### src/rtl/sweeper_pkg.sv
`default_nettype none
// ---------------------------------------------------------------------------
// sweeper_pkg : shared types and constants for the evolved-circuit sweeper
// Rev 1.0
// ---------------------------------------------------------------------------
package sweeper_pkg;

  localparam int VEC_W             = 5;
  localparam int NUM_VEC           = 32;
  localparam int DEF_SETTLE_CYCLES = 4;

  typedef enum logic [1:0] {
    ST_IDLE   = 2'd0,
    ST_WAIT   = 2'd1,
    ST_SAMPLE = 2'd2,
    ST_DONE   = 2'd3
  } state_t;

  function automatic logic [VEC_W-1:0] bin2gray(input logic [VEC_W-1:0] b);
    return b ^ (b >> 1);
  endfunction

endpackage
`default_nettype wire

### src/rtl/evolved_circuit_sweeper_if.sv
`default_nettype none
// ---------------------------------------------------------------------------
// evolved_circuit_sweeper_if : control, stimulus and result signals of the sweeper
// Rev 1.0
// ---------------------------------------------------------------------------
interface evolved_circuit_sweeper_if;
  import sweeper_pkg::*;

  logic                 start;
  logic [VEC_W-1:0]     sel_in;
  logic [NUM_VEC-1:0]   expected;
  logic                 resp_in;
  logic [2*VEC_W-1:0]   stim;
  logic                 busy;
  logic                 done;
  logic [NUM_VEC-1:0]   truth;
  logic                 pass;

  modport master (
    output start, sel_in, expected, resp_in,
    input  stim, busy, done, truth, pass
  );

  modport slave (
    input  start, sel_in, expected, resp_in,
    output stim, busy, done, truth, pass
  );

endinterface
`default_nettype wire

### src/rtl/sync2.sv
`default_nettype none
// ---------------------------------------------------------------------------
// sync2 : two-flop synchroniser with asynchronous active-low clear
// Rev 1.0
// ---------------------------------------------------------------------------
module sync2 (
  input  logic clk,
  input  logic rst_n,
  input  logic d,
  output logic q
);

  logic meta_q;
  logic sync_q;

  always_ff @(posedge clk or negedge rst_n) begin
    if (!rst_n) begin
      meta_q <= 1'b0;
      sync_q <= 1'b0;
    end else begin
      meta_q <= d;
      sync_q <= meta_q;
    end
  end

  assign q = sync_q;

endmodule
`default_nettype wire

### src/rtl/evolved_circuit_sweeper.sv
`default_nettype none
// ---------------------------------------------------------------------------
// evolved_circuit_sweeper : drives all 32 input vectors onto the shared stimulus
// bus and captures the selected circuit's response as a truth table.  Rev 1.0
// ---------------------------------------------------------------------------
module evolved_circuit_sweeper
  import sweeper_pkg::*;
#(
  parameter int SETTLE_CYCLES = DEF_SETTLE_CYCLES,
  parameter bit GRAY_ORDER    = 1'b0
) (
  input  logic                    CLOCK_50,
  input  logic                    reset_n,
  evolved_circuit_sweeper_if.slave bus
);

  localparam int               CNT_W    = $clog2(SETTLE_CYCLES + 3);
  localparam logic [CNT_W-1:0] CNT_LAST = CNT_W'(SETTLE_CYCLES + 1);
  localparam logic [VEC_W-1:0] IDX_LAST = VEC_W'(NUM_VEC - 1);

  state_t               state_q, state_d;
  logic [CNT_W-1:0]     cnt_q, cnt_d;
  logic [VEC_W-1:0]     idx_q, idx_d;
  logic [2*VEC_W-1:0]   stim_q, stim_d;
  logic [NUM_VEC-1:0]   truth_q, truth_d;
  logic                 pass_q, pass_d;
  logic                 resp_sync;
  logic [VEC_W-1:0]     idx_nxt;

  function automatic logic [VEC_W-1:0] vec_of(input logic [VEC_W-1:0] k);
    return GRAY_ORDER ? bin2gray(k) : k;
  endfunction

  sync2 u_resp_sync (
    .clk   (CLOCK_50),
    .rst_n (reset_n),
    .d     (bus.resp_in),
    .q     (resp_sync)
  );

  assign idx_nxt = idx_q + 1'b1;

  always_comb begin
    state_d = state_q;
    cnt_d   = cnt_q;
    idx_d   = idx_q;
    stim_d  = stim_q;
    truth_d = truth_q;
    pass_d  = pass_q;
    unique case (state_q)
      ST_IDLE: begin
        if (bus.start) begin
          stim_d  = {bus.sel_in, vec_of('0)};
          idx_d   = '0;
          cnt_d   = '0;
          truth_d = '0;
          pass_d  = 1'b0;
          state_d = ST_WAIT;
        end
      end
      // Settle time plus two cycles for the response to cross the synchroniser
      ST_WAIT: begin
        if (cnt_q == CNT_LAST) begin
          state_d = ST_SAMPLE;
        end else begin
          cnt_d = cnt_q + 1'b1;
        end
      end
      ST_SAMPLE: begin
        truth_d[vec_of(idx_q)] = resp_sync;
        if (idx_q == IDX_LAST) begin
          pass_d  = (truth_d == bus.expected);
          state_d = ST_DONE;
        end else begin
          idx_d   = idx_nxt;
          stim_d  = {stim_q[2*VEC_W-1:VEC_W], vec_of(idx_nxt)};
          cnt_d   = '0;
          state_d = ST_WAIT;
        end
      end
      ST_DONE: begin
        state_d = ST_IDLE;
      end
      default: begin
        state_d = ST_IDLE;
      end
    endcase
  end

  always_ff @(posedge CLOCK_50 or negedge reset_n) begin
    if (!reset_n) begin
      state_q <= ST_IDLE;
      cnt_q   <= '0;
      idx_q   <= '0;
      stim_q  <= '0;
      truth_q <= '0;
      pass_q  <= 1'b0;
    end else begin
      state_q <= state_d;
      cnt_q   <= cnt_d;
      idx_q   <= idx_d;
      stim_q  <= stim_d;
      truth_q <= truth_d;
      pass_q  <= pass_d;
    end
  end

  assign bus.stim  = stim_q;
  assign bus.truth = truth_q;
  assign bus.pass  = pass_q;
  assign bus.busy  = (state_q != ST_IDLE);
  assign bus.done  = (state_q == ST_DONE);

endmodule
`default_nettype wire

### src/flat_wrapper.sv
// flat-port wrapper written by rule: the top's interface ports become plain ports
module evolved_circuit_sweeper_flat import sweeper_pkg::*;
#(
  parameter int SETTLE_CYCLES = DEF_SETTLE_CYCLES,
  parameter bit GRAY_ORDER    = 1'b0
)
  (CLOCK_50, reset_n, bus_start, bus_sel_in, bus_expected, bus_resp_in, bus_stim, bus_busy, bus_done, bus_truth, bus_pass);
  evolved_circuit_sweeper_if bus_i ();
  input  logic CLOCK_50;
  input  logic reset_n;
  input wire logic [$bits(bus_i.start)-1:0] bus_start;
  input wire logic [$bits(bus_i.sel_in)-1:0] bus_sel_in;
  input wire logic [$bits(bus_i.expected)-1:0] bus_expected;
  input wire logic [$bits(bus_i.resp_in)-1:0] bus_resp_in;
  output wire logic [$bits(bus_i.stim)-1:0] bus_stim;
  output wire logic [$bits(bus_i.busy)-1:0] bus_busy;
  output wire logic [$bits(bus_i.done)-1:0] bus_done;
  output wire logic [$bits(bus_i.truth)-1:0] bus_truth;
  output wire logic [$bits(bus_i.pass)-1:0] bus_pass;
  assign bus_i.start = bus_start;
  assign bus_i.sel_in = bus_sel_in;
  assign bus_i.expected = bus_expected;
  assign bus_i.resp_in = bus_resp_in;
  assign bus_stim = bus_i.stim;
  assign bus_busy = bus_i.busy;
  assign bus_done = bus_i.done;
  assign bus_truth = bus_i.truth;
  assign bus_pass = bus_i.pass;
  evolved_circuit_sweeper #(.SETTLE_CYCLES(SETTLE_CYCLES), .GRAY_ORDER(GRAY_ORDER)) u_core (.CLOCK_50(CLOCK_50), .reset_n(reset_n), .bus(bus_i));
endmodule
### config.mk
export PLATFORM = asap7
export DESIGN_NAME = evolved_circuit_sweeper_flat
export DESIGN_NICKNAME = d
export VERILOG_FILES = /design/src/rtl/sweeper_pkg.sv /design/src/rtl/evolved_circuit_sweeper_if.sv /design/src/rtl/sync2.sv /design/src/rtl/evolved_circuit_sweeper.sv /design/src/flat_wrapper.sv
export SDC_FILE = /design/constraint.sdc
export NUM_CORES = 1
export LEC_CHECK = 0
export BUFFER_PORTS_ARGS = -buffer_cell BUFx2_ASAP7_75t_R
export CAP_MARGIN = 20
export CORE_UTILIZATION = 35
export CORNER = TC
export CTS_CLUSTER_DIAMETER = 30
export DETAILED_ROUTE_END_ITERATION = 16
export MAX_ROUTING_LAYER = M5
export PLACE_DENSITY = 0.62
export RECOVER_POWER = 100
export SLEW_MARGIN = 20
export SYNTH_ARGS = -nofsm -noshare
export SYNTH_HDL_FRONTEND = slang
export SYNTH_SLANG_ARGS = --single-unit
### constraint.sdc
# times in ps, capacitances in fF
create_clock -name CLOCK_50 -period 450 [get_ports CLOCK_50]
set_clock_uncertainty 20 [all_clocks]
set_input_delay 45 -clock CLOCK_50 [delete_from_list [all_inputs] [get_ports CLOCK_50]]
set_output_delay 45 -clock CLOCK_50 [all_outputs]
set_load 1 [all_outputs]
==> impl_metrics.csv, run 1 <==
group,metric,value,unit
synthesis,synth_cell_type_count,47,
floorplanning,dieArea,202.2,um2
worst_setup_path,crit_path_start_kind,"flip-flop",
worst_setup_path,critical_path_class,"reg2reg",
floorplanning,initial_utilization,36.21,%
synthesis,yosysSeqAreaShare,36.26,%
synthesis,synth_area,52.27,um2
global_routing,grt_usage,11.20,%
timing,tightestPinTransition,233.1,ps
final_layout,drive_above_1_share,33.33,%
cts,cts_root_buf,"BUFx4",
worst_setup_path,cp-startpoint,"u_core.bus.stim[2]",
cts,clockBufferDepth,2,
global_routing,grt_max_degree,51,
cts,cts_resized,0,
place,portBuffers,85,
place,gp_congestion,0.6412,
floorplanning,dieWidth,14.22,um
drt,wl_per_cell,2.315,um
synthesis,synth_flop_cell,"DFFASRHQNx1",
worst_setup_path,timing.rr.start,"u_core.bus.stim[2]",
synthesis,ys_async_sr_fraction,100.0,%
timing,hold_viol,0,
timing,drv_slew,0,
timing,period_share,93.75,%
worst_setup_path,critPathMaxFanout,18,
cts,cts_setup_buffers,0,
timing,rsz0062_at_grt,"no",
worst_setup_path,crit_required,473,ps
cts,htreeDepth,2,
final_layout,fin_nets,559,
cts,clk_latency,61,ps
final_layout,utilization,43.21,%
floorplanning,fp-row-count,44,
cts,tritoncts,"built",
timing,max_freq,2370,MHz
pwr,p_leak,49.41,nW
synthesis,synth.area.top_cells,"DFFASRHQNx1 36%, AO21x1 8.7%, OAI22x1 5.6%, NAND2x1 5.0%, AND3x1 4.5%",
drt,routed_wl,1405,um
worst_setup_path,crit_path_end_kind,"flip-flop",
floorplanning,fp.coreArea,144.3,um2
global_routing,grt_pass1_wl,2118,um
drt,drtIter0Drc,117,
drt,firstDrtPassIters,4,
drt,antenna_left,0,
timing,setup_violations,0,
cts,path_clk_slew,29,ps
cts,numCtsBuffers,5,
pwr,powerDensity,5382,mW/mm2
timing,min_period,421.9,ps
synthesis,synth-seq-cells,50,
cts,hold_buffers,8,
final_layout,antenna_cells,0,
worst_setup_path,cp.arrival,445,ps
floorplanning,die_height,14.22,um
drt,via_count,4322,
synthesis,yosys.area.top_type,"DFFASRHQNx1",
worst_hold_path,hold_path.class,"in2async",
drt,avgViaCountPerCell,7.120,
final_layout,area_growth,19.33,%
timing,max_slew_margin,27.16,%
job,maxCapViolCount,0,
cts,cts.sinks,50,
outcome,status,"finished clean",
synthesis,synth_top_area_share,36.26,%
place,dpl.hpwl,1074,um
drt,drc,0,
floorplanning,pin_count,86,
synthesis,syn_inst,387,
pwr,vdd_drop_max,1.528,mV
global_routing,grt_overflow,0,
synthesis,synth.most_common_cell,"AO21x1",
synthesis,ys_warn_count,1,
global_routing,grt_pass1_vias,3946,
synthesis,syn_avg_cell_area,0.1351,um2
synthesis,netlist_top_cells_count,"52 x AO21x1, 50 x DFFASRHQNx1, 49 x INVx1",
timing,fin_tns_setup,0,ps
==> metrics by stage <==
| step | hold WS (ps) | power, mW | setup WS, ps | instances | area (um2) |
|---|---|---|---|---|---|
| floorplan | 3.837 | 0.2382 | 62.86 | 436 | 54.41 |
| global placement | 27.48 | 0.2660 | 35.60 | 591 | 61.13 |
| detailed placement | 27.36 | 0.2676 | 33.20 | 591 | 61.13 |
| CTS | 7.589 | 0.3370 | 27.88 | 607 | 62.46 |
| global route | 5.396 | 0.3500 | 17.69 | 607 | 62.37 |
| finish | 4.742 | 0.3357 | 28.11 | 607 | 62.37 |
==> layout make-up <==
cell class	count	area [um2]
Sequential cell	50	18.95
Clock inverter	2	0.1604
Tie cell	50	2.187
Tap cell	88	2.566
Fill cell	769	81.97
Timing Repair Buffer	102	7.727
Clock buffer	6	0.5832
Multi-Input combinational cell	255	27.60
Inverter	54	2.595
==> power by group <==
group	switching, mW	internal (mW)
clock network	0.0448	0.0245
registers	0.0151	0.104
logic	0.0846	0.0630
total	0.145	0.191
==> path summary, 6_finish.rpt <==
kind / to / slack (ps) / cells past startpoint
worst max-delay path: u_core.bus.pass / 28 / 9
worst min-delay path: u_core.cnt_q[0] / 5 / 1
worst max register to register: u_core.bus.pass / 28 / 9
worst min register to register: u_core.u_resp_sync.q / 26 / 1
max in group asynchronous: u_core.bus.truth[28] / 358 / 1
min in group CLOCK_50: u_core.state_q[0] / 10 / 3
==> state kept, by name, summed over array words and instances (netlist names) <==
signal / cells
u_core.u_resp_sync.meta_q: 1
u_core.state_q: 2
u_core.bus.pass: 1
u_core.u_resp_sync.q: 1
u_core.idx_q: 1
u_core.bus.truth: 32
u_core.cnt_q: 3
u_core.bus.stim: 9
==> routing by layer <==
layer	vias to the layer above	wire, um	GRT usage (%)
M1	1571	-	-
M2	2382	522	19.83
M3	327	659	16.74
M4	42	191	3.909
M5	0	32	1.548
M6	0	0	-
M7	-	0	-
==> logic make-up (layout without fill, tap and decap cells) <==
logic type	Yosys count	after routing	synth area share [%]
and+or+nand+nor	129	129	24.49
AOI/OAI and AO/OA	112	112	24.07
DFF	50	50	36.26
xor gates and xnor gates	14	14	4.351
buffers and inverters	81	164	10.74
other	1	50	0.08368
==> cell usage in the layout, fill, tap and decap left out, types with 2 or more instances in the layout <==
| master | count |
|---|---|
| OR2x2 | 5 |
| AOI21x1 | 4 |
| AND5x1 | 11 |
| AND2x2 | 15 |
| INVx1 | 50 |
| AO21x1 | 52 |
| AND2x4 | 2 |
| NOR2x2 | 2 |
| XOR2x2 | 10 |
| DFFASRHQNx1 | 50 |
| INVx5 | 2 |
| BUFx2 | 95 |
| OA22x2 | 5 |
| OA21x2 | 6 |
| NAND2x1 | 30 |
| NOR2x1 | 5 |
| OA211x2 | 3 |
| XOR2x1 | 2 |
| AND4x1 | 8 |
| BUFx3 | 5 |
| AND3x1 | 27 |
| XNOR2x2 | 2 |
| TIEHIx1 | 50 |
| AOI221x1 | 2 |
| OR3x1 | 12 |
| OAI22x1 | 20 |
| BUFx4 | 5 |
| BUFx6f | 3 |
| OR4x1 | 6 |
| AO32x1 | 12 |
==> worst max-delay path: stages (launching register included) <==
cell and delay (ps):
DFFASRHQNx1 89, BUFx6f 39, AND3x1 40, AND4x1 28, AO21x1 32, NAND2x1 15, AND5x1 39, AND5x2 33
AND5x1 36, AO32x2 28
Power figures use the tool's default switching activity.
==> run 2, diff against run 1 <==
--- a/config.mk
+++ b/config.mk
@@ -6,5 +6,4 @@
 export NUM_CORES = 1
 export LEC_CHECK = 0
-export BUFFER_PORTS_ARGS = -buffer_cell BUFx2_ASAP7_75t_R
 export CAP_MARGIN = 20
 export CORE_UTILIZATION = 35
@@ -12,6 +11,7 @@
 export CTS_CLUSTER_DIAMETER = 30
 export DETAILED_ROUTE_END_ITERATION = 16
+export DONT_BUFFER_PORTS = 1
 export MAX_ROUTING_LAYER = M5
-export PLACE_DENSITY = 0.62
+export PLACE_DENSITY = 0.56
 export RECOVER_POWER = 100
 export SLEW_MARGIN = 20
==> constraint.sdc (replaced) <==
# times in ps, capacitances in fF
create_clock -name CLOCK_50 -period 450 [get_ports CLOCK_50]
set_clock_uncertainty 20 [all_clocks]
set_input_delay 22.5 -clock CLOCK_50 [delete_from_list [all_inputs] [get_ports CLOCK_50]]
set_output_delay 22.5 -clock CLOCK_50 [all_outputs]
set_load 1 [all_outputs]
==> impl_metrics.csv, run 2 (synthesized netlist as in run 1, its figures left out) <==
group,metric,value,unit
global_routing,grt_pass1_vias,3668,
timing,tightestPinTransition,147.2,ps
worst_setup_path,crit_path_end_kind,"flip-flop",
floorplanning,dieArea,202.2,um2
worst_hold_path,hold_depth,4,
place,gp_congestion,0.6355,
pwr,p_comb_share,44.4,%
timing,period_share,96.92,%
worst_setup_path,crit_required,475,ps
global_routing,grt_usage,11.03,%
job,maxCapViolCount,0,
timing,max_freq,2293,MHz
drt,via_count,4070,
drt,avgViaCountPerCell,7.307,
cts,cts_resized,0,
floorplanning,pin_count,86,
drt,routed_wl,1392,um
place,portBuffers,0,
cts,htreeDepth,2,
final_layout,fin_nets,509,
final_layout,final_cell_mix,"52 x AO21x1, 50 x INVx1, 50 x DFFASRHQNx1, 50 x TIEHIx1, 42 x BUFx2",
worst_setup_path,max_stage_delay,97,ps
cts,tritoncts,"built",
place,dpl.hpwl,1039,um
pwr,p_clk_share,21.9,%
worst_setup_path,r2r.worst_path.cells,10,
timing,fin_tns_setup,0,ps
pwr,vdd_drop_max,1.886,mV
final_layout,final_common_cell,"AO21x1",
final_layout,area_growth,12.58,%
worst_setup_path,cp.arrival,461,ps
final_layout,antenna_cells,0,
worst_hold_path,min_delay_worst_endpoint,"u_core.idx_q[4]",
worst_setup_path,timing.rr.start,"u_core.bus.stim[1]",
pwr,powerDensity,5779,mW/mm2
floorplanning,dieWidth,14.22,um
floorplanning,initial_utilization,36.21,%
drt,antenna_left,0,
global_routing,grt_max_degree,51,
floorplanning,fp-row-count,44,
worst_setup_path,cp_slowest_cell,"DFFASRHQNx1",
worst_hold_path,hold_path.class,"in2reg",
drt,drc,0,
timing,hold_viol,0,
pwr,p_int,0.1971,mW
global_routing,grt_overflow,0,
pwr,swShare,42.04,%
cts,path_clk_slew,29,ps
worst_setup_path,critPathMaxFanout,15,
worst_setup_path,path_buf_inv,3,
pwr,fin_total_pwr,0.3401,mW
pwr,switching_power,0.1430,mW
worst_setup_path,reg2reg_to,"u_core.bus.pass",
timing,setup_violations,0,
worst_setup_path,critical_path_class,"reg2reg",
drt,wl_per_cell,2.499,um
drt,firstDrtPassIters,4,
floorplanning,fp.coreArea,144.3,um2
global_routing,grt_pass1_wl,2062,um
worst_setup_path,crit_path_cell_trace,"BUFx2 -> AND2x2 -> AND3x1 -> AO21x1 -> XNOR2x2 -> AOI21x1 -> BUFx2 -> AND5x1 -> BUFx2 -> AO32x2",
timing,rsz0062_at_grt,"no",
final_layout,drive_above_1_share,26.23,%
timing,min_period,436.1,ps
worst_setup_path,crit_path_start_kind,"flip-flop",
timing,drv_slew,0,
worst_setup_path,crit_top_cell,"BUFx2",
worst_hold_path,hp-start,"bus_start",
timing,max_slew_margin,53.99,%
worst_setup_path,cp_top_family,"simple AND/OR/NAND/NOR gates",
outcome,status,"finished clean",
final_layout,largest_reg_flops,32,
cts,cts_root_buf,"BUFx4",
cts,clk_latency,62,ps
pwr,seqPwrFrac,33.7,%
worst_setup_path,r2r_slack,14,ps
drt,drtIter0Drc,111,
cts,clockBufferDepth,2,
cts,numCtsBuffers,5,
pwr,p_leak,44.46,nW
floorplanning,die_height,14.22,um
cts,cts.sinks,50,
[run 2: timing repair]
item                                    in CTS  in global routing
hold buffers                                32                  3
endpoints found under the hold margin       68                 11
endpoints found under the setup margin       0                  1
setup buffers                                0                  2
[run 2: how the worst max path moves through the flow]
stage	from	to	slack [ps]	cells past startpoint
finish	u_core.bus.stim[1]	u_core.bus.pass	14	10
detailed placement	u_core.bus.stim[0]	u_core.bus.pass	35	8
floorplan	u_core.bus.stim[3]	u_core.bus.pass	63	9
global route	u_core.bus.stim[2]	u_core.bus.pass	1	10
CTS	u_core.bus.stim[0]	u_core.bus.pass	13	9
global placement	u_core.bus.stim[0]	u_core.bus.pass	40	8
[run 2: area by class of cell]
cell class	count	area (um2)
clock buffer	6	0.6853
clock inverter	2	0.1458
fill	758	85.50
inverter	54	2.595
multi-input combinational	255	27.60
sequential	50	18.95
tap	88	2.566
tie	50	2.187
timing repair buffer	52	4.112
[run 2: power groups by stage]
stage               logic, mW  clock network (mW)  registers (mW)
global route            0.159              0.0792           0.116
CTS                     0.144              0.0762           0.119
floorplan               0.124                   0           0.114
global placement        0.127                   0           0.121
detailed placement      0.127                   0           0.122
finish                  0.151              0.0746           0.114
[run 2: per-layer routing]
| layer | wire [um] | track usage, % | part of all wire [%] |
|---|---|---|---|
| M3 | 627 | 15.91 | 45 |
| M6 | 0 | - | 0 |
| M2 | 526 | 19.04 | 38 |
| M7 | 0 | - | 0 |
| M5 | 55 | 2.447 | 4.0 |
| M4 | 181 | 4.250 | 13 |
[run 2: worst register-to-register path, stage by stage (launching register included)]
cell and delay (ps):
DFFASRHQNx1 97, BUFx2 42, AND2x2 51, AND3x1 36, AO21x1 18, XNOR2x2 39
AOI21x1 14, BUFx2 19, AND5x1 40, BUFx2 19, AO32x2 27
[run 2: stage by stage]
step	cell area (um2)	utilization, %	instances	setup slack [ps]	hold WS, ps
final	58.84	40.77	557	13.88	2.792
after global placement	55.29	38.30	510	39.75	-17.01
after CTS	58.45	40.49	550	12.83	1.487
after global routing	58.84	40.77	557	1.098	1.788
after floorplan	54.41	-	436	62.86	-18.66
after detailed placement	55.29	38.30	510	35.18	-17.09
==> run 3, diff against run 2 <==
Settings changed: SYNTH_HIERARCHICAL set to 1, SYNTH_MINIMUM_KEEP_SIZE set to 0.
==> impl_metrics.csv, run 3 <==
group,metric,value,unit
timing,rsz0062_at_grt,"no",
drt,via_count,4004,
place,dp_slack,47.31,ps
cts,clockBufferDepth,2,
drt,antenna_left,0,
final_layout,antenna_cells,0,
cts,htreeDepth,2,
place,dp.cells,505,
final_layout,instances_no_fill,547,
worst_setup_path,cp.arrival,460,ps
pwr,fin_total_pwr,0.3782,mW
synthesis,synth_flop_cell,"DFFASRHQNx1",
worst_hold_path,hp-start,"bus_expected[14]",
synthesis,synth.area.top_cells,"DFFASRHQNx1 37%, AO21x1 6.5%, OAI22x1 4.6%, AO32x1 4.1%, INVx1 4.1%",
worst_hold_path,min_delay_worst_endpoint,"u_core/bus.pass",
cts,cts_root_buf,"BUFx4",
drt,wl_per_cell,2.450,um
timing,min_period,433.8,ps
timing,fin_tns_setup,0,ps
floorplanning,initial_utilization,35.75,%
final_layout,drive_above_1_share,24.62,%
timing,max_freq,2305,MHz
pwr,vdd_drop_max,1.672,mV
synthesis,syn_avg_cell_area,0.1339,um2
global_routing,grt_max_degree,51,
global_routing,grt_overflow,0,
timing,tightestPinTransition,173.7,ps
final_layout,nFillCells,741,
worst_setup_path,cp_slowest_cell,"DFFASRHQNx1",
synthesis,synth_top_area_share,37.06,%
final_layout,final_common_cell,"INVx1",
synthesis,yosysSeqAreaShare,37.06,%
timing,drv_slew,0,
floorplanning,fp-row-count,44,
synthesis,ys_warn_count,34,
worst_setup_path,reg2reg_to,"u_core/bus.pass",
worst_setup_path,crit_top_cell,"BUFx2",
cts,numCtsBuffers,5,
cts,tritoncts,"built",
worst_setup_path,path_buf_inv,2,
job,maxCapViolCount,0,
worst_setup_path,critical_path_class,"reg2reg",
worst_setup_path,cp_top_family,"simple AND/OR/NAND/NOR gates",
drt,drtIter0Drc,125,
drt,drc,0,
floorplanning,dieWidth,14.09,um
cts,path_clk_slew,30,ps
outcome,status,"finished clean",
synthesis,ys_async_sr_fraction,100.0,%
worst_hold_path,hold_depth,4,
synthesis,synth_area,51.15,um2
synthesis,yosys.area.top_type,"DFFASRHQNx1",
cts,cts_setup_buffers,0,
floorplanning,dieArea,198.5,um2
place,portBuffers,0,
worst_setup_path,crit_path_start_kind,"flip-flop",
global_routing,grt_pass1_vias,3753,
cts,clk_latency,60,ps
final_layout,fin_nets,499,
final_layout,largest_reg_flops,32,
global_routing,grt_pass1_wl,1995,um
worst_setup_path,critPathMaxFanout,20,
synthesis,synth_cell_type_count,43,
timing,hold_viol,0,
final_layout,regArea,18.95,um2
synthesis,synth-seq-cells,50,
final_layout,utilization,40.47,%
final_layout,final_cell_mix,"51 x INVx1, 50 x DFFASRHQNx1, 50 x TIEHIx1",
worst_setup_path,crit_path_cell_trace,"BUFx2 -> OR3x2 -> OR3x1 -> NOR2x1 -> AO21x2 -> OA211x2 -> OA21x2 -> AND5x1 -> AO31x2 -> BUFx2",
floorplanning,die_height,14.09,um
place,dpl.hpwl,979.3,um
synthesis,synth.most_common_cell,"DFFASRHQNx1",
worst_setup_path,max_stage_delay,80,ps
floorplanning,fp.coreArea,143.1,um2
worst_setup_path,crit_path_end_kind,"flip-flop",
timing,max_slew_margin,45.71,%
worst_setup_path,timing.rr.start,"u_core/idx_q[2]",
pwr,powerDensity,6532,mW/mm2
synthesis,netlist_top_cells_count,"50 x DFFASRHQNx1, 48 x INVx1, 38 x AO21x1",
timing,layout_setup_ws,16.16,ps
cts,cts.sinks,50,
final_layout,multiInputGateArea,27.03,um2
synthesis,syn_inst,382,
drt,firstDrtPassIters,4,
timing,period_share,96.41,%
place,gp_congestion,0.6320,
floorplanning,pin_count,86,
worst_setup_path,crit_required,477,ps
final_layout,area_growth,13.20,%
pwr,p_leak,41.80,nW
worst_setup_path,r2r.worst_path.cells,10,
worst_hold_path,hold_path.class,"in2reg",
global_routing,grt_usage,10.65,%
drt,avgViaCountPerCell,7.320,
worst_setup_path,r2r_slack,16,ps
timing,setup_violations,0,
drt,routed_wl,1340,um
==> run 3: changes by cell type in the layout (fill, tap and decap cells not counted), sizes merged, moves of 5 or more <==
cell	before	now
OAI21	1	10
AND2	17	10
AO32	13	18
NOR2	7	21
XOR2	12	7
AO21	53	41
AND3	29	16
XNOR2	2	12
OR5	0	6
NAND2	30	20
==> run 3: through the flow <==
stage / hold WS [ps] / cell area, um2
finish: 2.796 / 57.90
global route: 0.5833 / 57.90
CTS: 0.8817 / 57.62
detailed placement: -17.23 / 54.62
global placement: -17.16 / 54.62
floorplan: -18.66 / 53.25
==> run 3: how the worst max path moves through the flow <==
| stage | slack, ps | cells after the start | startpoint | endpoint |
|---|---|---|---|---|
| 3_5_place_dp | 47 | 9 | u_core/idx_q[2] | u_core/bus.pass |
| 5_1_grt | 9 | 7 | u_core/state_q[1] | u_core/bus.pass |
| 2_1_floorplan | 78 | 8 | u_core/idx_q[1] | u_core/bus.pass |
| 6_report | 16 | 10 | u_core/idx_q[2] | u_core/bus.pass |
| 3_3_place_gp | 48 | 9 | u_core/idx_q[2] | u_core/bus.pass |
| 4_1_cts | 28 | 10 | u_core/idx_q[2] | u_core/bus.pass |
==> run 3: per-layer routing <==
layer | vias up | track usage [%] | wire length [um]
M4 | 73 | 3.055 | 121
M6 | 0 | - | 0
M1 | 1448 | - | -
M5 | 0 | 3.738 | 102
M2 | 2240 | 16.67 | 469
M7 | - | - | 0
M3 | 243 | 16.54 | 647
==> run 3: worst register-to-register path: cells and delay by family (launching register included) <==
family	cells	stage delay, ps
and+or+nand+nor	4	157
AOI/OAI and AO/OA	4	97
DFF	1	80
buffers and inverters	2	68
==> run 3: final cells by class <==
cell class              count  share of cell area, %
multi-input cells         249                  46.69
flip-flops and latches     50                  32.74
repair buffers             48                  6.497
well taps                  88                  4.432
inverters                  54                  4.205
tie cells                  50                  3.777
clock buffers               8                  1.662
==> run 3: kinds of logic (layout without fill, tap and decap cells) <==
kind of cell,count (synthesis),in the layout,share of synthesized area (%)
buffers and inverters,81,110,9.863
other,2,50,0.1710
AO/OA/AOI/OAI,108,108,23.80
flip-flops,50,50,37.06
AND/OR/NAND/NOR,122,122,23.06
XOR/XNOR,19,19,6.043
==> run 3: report_power, final <==
| part | total [mW] | switching [mW] | internal (mW) |
|---|---|---|---|
| clock network | 0.0837 | 0.0445 | 0.0391 |
| registers | 0.120 | 0.0129 | 0.107 |
| logic | 0.175 | 0.104 | 0.0712 |
==> run 3: repair_timing <==
item | CTS | global route
hold buffers | 28 | 4
gates resized for setup | 0 | 0
endpoints found under the hold margin | 77 | 27
